===== src/rtl/branch_predictor.sv =====
// branch_predictor: direct-mapped BTB with 2-bit counters, mispredict detection and branch statistics
`ifndef XLEN
`define XLEN 32
`endif
module branch_predictor #(
    parameter int IDX_BITS = 4,
    parameter int CNT_W = 32
) (
    input  logic              clk,
    input  logic              rst,
    input  logic [`XLEN-1:0]  fetch_pc,
    output logic              pred_taken,
    output logic [`XLEN-1:0]  pred_target,
    input  logic              upd_valid,
    input  logic [`XLEN-1:0]  upd_pc,
    input  logic              upd_taken,
    input  logic [`XLEN-1:0]  upd_target,
    input  logic              upd_pred_taken,
    input  logic [`XLEN-1:0]  upd_pred_target,
    output logic              mispredict,
    output logic [`XLEN-1:0]  redirect_pc,
    output logic [CNT_W-1:0]  branch_count,
    output logic [CNT_W-1:0]  mispredict_count
);
    localparam int ENTRIES = 2 ** IDX_BITS;
    localparam int TAG_W = `XLEN - IDX_BITS - 2;
    logic [ENTRIES-1:0] valid;
    logic [TAG_W-1:0]   tag_mem [ENTRIES];
    logic [`XLEN-1:0]   tgt_mem [ENTRIES];
    logic [1:0]         cnt_mem [ENTRIES];
    logic [IDX_BITS-1:0] f_idx, u_idx;
    logic [TAG_W-1:0]    f_tag, u_tag;
    logic                f_hit, u_hit;
    logic [1:0]          u_cnt, u_cnt_next;
    always_comb begin
        f_idx = fetch_pc[IDX_BITS+1:2];
        f_tag = fetch_pc[`XLEN-1:IDX_BITS+2];
        f_hit = valid[f_idx] && tag_mem[f_idx] == f_tag;
        pred_taken = f_hit && cnt_mem[f_idx][1];
        pred_target = pred_taken ? tgt_mem[f_idx] : fetch_pc + `XLEN'(4);
        u_idx = upd_pc[IDX_BITS+1:2];
        u_tag = upd_pc[`XLEN-1:IDX_BITS+2];
        u_hit = valid[u_idx] && tag_mem[u_idx] == u_tag;
        u_cnt = cnt_mem[u_idx];
        u_cnt_next = !u_hit ? 2'd2
                   : upd_taken ? (u_cnt == 2'd3 ? u_cnt : u_cnt + 2'd1)
                   : (u_cnt == 2'd0 ? u_cnt : u_cnt - 2'd1);
        mispredict = upd_valid && (upd_taken != upd_pred_taken ||
                     (upd_taken && upd_target != upd_pred_target));
        redirect_pc = upd_taken ? upd_target : upd_pc + `XLEN'(4);
    end
    always_ff @(posedge clk) begin
        if (rst) begin
            valid <= '0;
            for (int i = 0; i < ENTRIES; i++) cnt_mem[i] <= 2'd1;
            branch_count <= '0;
            mispredict_count <= '0;
        end else if (upd_valid) begin
            if (u_hit || upd_taken) cnt_mem[u_idx] <= u_cnt_next;
            if (upd_taken) begin
                valid[u_idx] <= 1'b1;
                tag_mem[u_idx] <= u_tag;
                tgt_mem[u_idx] <= upd_target;
            end
            branch_count <= &branch_count ? branch_count : branch_count + CNT_W'(1);
            if (mispredict && !(&mispredict_count)) mispredict_count <= mispredict_count + CNT_W'(1);
        end
    end
endmodule


===== config.mk =====
export PLATFORM = asap7
export DESIGN_NAME = branch_predictor
export DESIGN_NICKNAME = d
export VERILOG_FILES = /design/src/rtl/branch_predictor.sv
export SDC_FILE = /design/constraint.sdc
export NUM_CORES = 2
export LEC_CHECK = 0
export BUFFER_PORTS_ARGS = -buffer_cell BUFx4_ASAP7_75t_R
export CAP_MARGIN = 20
export CORE_ASPECT_RATIO = 0.5
export CORE_UTILIZATION = 45
export CORNER = TC
export CTS_CLUSTER_DIAMETER = 15
export DETAILED_ROUTE_END_ITERATION = 10
export PLACE_DENSITY = 0.69
export RECOVER_POWER = 50
export SYNTH_ARGS = -nofsm -noshare
export SYNTH_HDL_FRONTEND = slang
export SYNTH_SLANG_ARGS = --single-unit

===== constraint.sdc =====
# times in ps, capacitances in fF
create_clock -name clk -period 820 [get_ports clk]
set_clock_uncertainty 10 [all_clocks]
set_input_delay 164 -clock clk [delete_from_list [all_inputs] [get_ports clk]]
set_output_delay 164 -clock clk [all_outputs]
set_load 5 [all_outputs]

==> flow_metrics.tcl <==
set metrics [dict create \
    status "finished, violations left" \
    violations "max-capacitance violations, max-slew violations, negative setup slack" \
    worst_skew_pair.late_latency_ps 102 \
    std_cell_rows 113 \
    power_density_nw_per_um2 5060 \
    avgRoutedWirePerCell_um 3.32 \
    cts_num_sinks 1040 \
    design.die.area_um2 2090 \
    synth-warning-count 1 \
    global_route_usage_over_all_layers 0.135 \
    dr.pass1.iters 5 \
    worst_case_vdd_ir_drop_uv 2430 \
    grt_pass1_vias 55010 \
    synthesis.area_per_instance_um2 0.118 \
    finish.utilization 0.479 \
    drtIter0Drc 1633 \
    die_width_um 63.7 \
    fmax_mhz 1210 \
    cts_root_buf "BUFx16f" \
    buffer_ports.inserted 262 \
    total_leakage_power_uw 0.772 \
    fillerInstances 9689 \
    synth_top_cell_area_share 0.355 \
    top_cells_by_area_synth "DFFHQNx1 (35%), AO21x1 (11%), NOR2x1 (8.8%)" \
    fin_hold_ws_ps 46.5 \
    max_cap_viol_count 2 \
    clk_pin_slew_worst_paths_ps 17 \
    detailroute.via_count 66277 \
    startpoint_type "input pin" \
    synth-main-ff-cell "DFFHQNx1" \
    cts_buffer_depth 3 \
    route.detailed.drc 0 \
    number_of_standard_cells_in_the_final_layout_excluding_fillers 7483 \
    cp-end-kind "flop" \
    layout_min_cycle_time_ps 824 \
    crit_required_ps 898 \
    slew_viol_final 593 \
    htree_num_levels 2 \
    timing.final.hold_violations 0 \
    final_report_setup_violation_count 6 \
    synthesized_net_count 7367 \
    ys_seq_area_frac 0.355 \
    netlist.top_cell.by_area "DFFHQNx1" \
    grt_start_max_net_pins 147 \
    post-route-worst-setup-slack_ps -4.38 \
    globalplace.congestion 0.627 \
    die-height_um 32.8 \
    placedInstanceArea_um2 865 \
    ys_seq_elements 1040 \
    grt.overflow.total 0 \
    totalWireLength_um 24800 \
    synthesis.instances 7234 \
    areaGrowthSynthToFinish_pct 5.31 \
    hold_class "flop to flop" \
    core_area_um2 1880 \
    post_synth_instance_area_um2 855 \
    hold_buffer_count_at_cts 0 \
    worstPathMaxFanout 66 \
    pin_count 263 \
    antennaDiodeCount 0 \
    pin_slew_with_the_least_headroom_to_its_limit_ps 541 \
    arrival_time_at_the_worst_endpoint_ps 902 \
    synth.distinct_cells 41 \
    fin_crit_sh 1.01 \
    path_class "input pin to flop" \
    final_design_area_no_fill_um2 901 \
    initial_standard_cell_utilization_of_the_core 0.455 \
    layout-drive-gt1-share 0.252 \
    layout_commonest_cell "AO21x1" \
    vias_per_cell 8.86 \
    final_cell_mix "AO21x1 (1091), DFFHQNx1 (1040), NOR2x1 (863)" \
    cts_made_buffers 52 \
    post-place-cells 7355 \
    slew_hr -0.690 \
    cts_tree "done" \
    antenna_left 0 \
    ys_async_sr_fraction 0 \
    fin_nets 7233 \
    grt_pass1_wl_um 34500 \
    dp_hpwl_um 15900 \
]
final timing paths:
check	start	endpoint	slack (ps)	depth (start not counted)
setup / recovery	upd_pc[4]	tag_mem[11][23]	-4	10
hold / removal	branch_count[31]	branch_count[30]	46	1
setup reg to reg	mispredict_count[13]	mispredict_count[25]	304	10
hold reg to reg	branch_count[31]	branch_count[30]	46	1
what timing repair did:
| action | 4_1_cts | 5_1_grt |
|---|---|---|
| setup endpoints to repair | 30 | 33 |
| setup buffers | 0 | 17 |
| cloned | 0 | 13 |
| resized for setup | 5 | 110 |
| pin swaps | 0 | 6 |
synthesized netlist by cell type, types with 7 or more instances:
library cell	n
BUFx3	22
AOI22x1	8
DFFHQNx1	1040
OR2x2	79
AO33x2	8
NOR2x1	863
AO32x1	43
AND2x2	130
AND3x1	163
OA33x2	14
OA211x2	590
NAND2x1	817
INVx1	611
AND5x1	29
BUFx6f	7
OA21x2	229
OA31x2	10
OA22x2	16
OAI21x1	109
XNOR2x2	103
NAND3x1	13
AND4x1	129
BUFx2	655
NOR3x1	17
OR3x1	281
AO21x1	1094
OR4x1	71
AOI21x1	33
AO22x1	10
OR5x1	9
layer usage:
layer / vias to the layer above / global-route usage / routed length [um]
M1: 24154 / - / -
M5: 24 / 0.0392 / 1150
M6: 14 / 0.00123 / 26
M3: 4959 / 0.269 / 11600
M4: 693 / 0.0333 / 3260
M7: - / 0.00357 / 77
M2: 36433 / 0.314 / 8710
where the power goes:
part | switching, uW | leakage [uW] | total (uW) | internal (uW)
clock network | 559 | 0.0462 | 1320 | 757
logic | 509 | 0.492 | 1120 | 608
registers | 217 | 0.234 | 2130 | 1910
sequential cells by signal, summed over array words and instances (netlist names):
signal and cells:
cnt_mem 32, tag_mem 416, branch_count 32, mispredict_count 32, valid 16, tgt_mem 512
worst max-delay path, stage by stage:
cell	delay [ps]
BUFx4	28
BUFx2	81
INVx1	33
BUFx2	60
AND2x2	66
BUFx2	129
AND4x1	64
BUFx2	103
NOR2x1	38
AO21x1	30
cells by family (layout without fill, tap and decap cells):
| group | after synthesis | after routing | synth area share |
|---|---|---|---|
| and+or+nand+nor | 2602 | 2602 | 0.273 |
| AOI/OAI and AO/OA | 2181 | 2181 | 0.260 |
| buffers and inverters | 1302 | 1210 | 0.0913 |
| DFF | 1040 | 1040 | 0.355 |
| xor gates and xnor gates | 107 | 107 | 0.0201 |
| adders and majority gates | 2 | 2 | 0.000307 |
area by class of cell:
| type | instances | area, um2 | share of cell area |
|---|---|---|---|
| Clock inverter | 20 | 2.32 | 0.00257 |
| Timing Repair Buffer | 500 | 56.6 | 0.0629 |
| Sequential cell | 1040 | 303 | 0.337 |
| Clock buffer | 76 | 27.3 | 0.0303 |
| Inverter | 614 | 27.3 | 0.0303 |
| Multi-Input combinational cell | 4892 | 474 | 0.526 |
| Tap cell | 341 | 9.94 | 0.0110 |
metrics by stage:
| stage | power [uW] | setup WS (ps) | TNS (ps) |
|---|---|---|---|
| 2_1_floorplan | 3110 | 43.1 | 0 |
| 3_3_place_gp | 3260 | -4.38 | -67.9 |
| 3_5_place_dp | 3270 | -4.47 | -82.4 |
| 4_1_cts | 4540 | 0.208 | 0 |
| 5_1_grt | 4660 | -2.77 | -50.7 |
| 6_report | 4560 | -4.38 | -14.0 |
(Power assumes the default switching activity.)
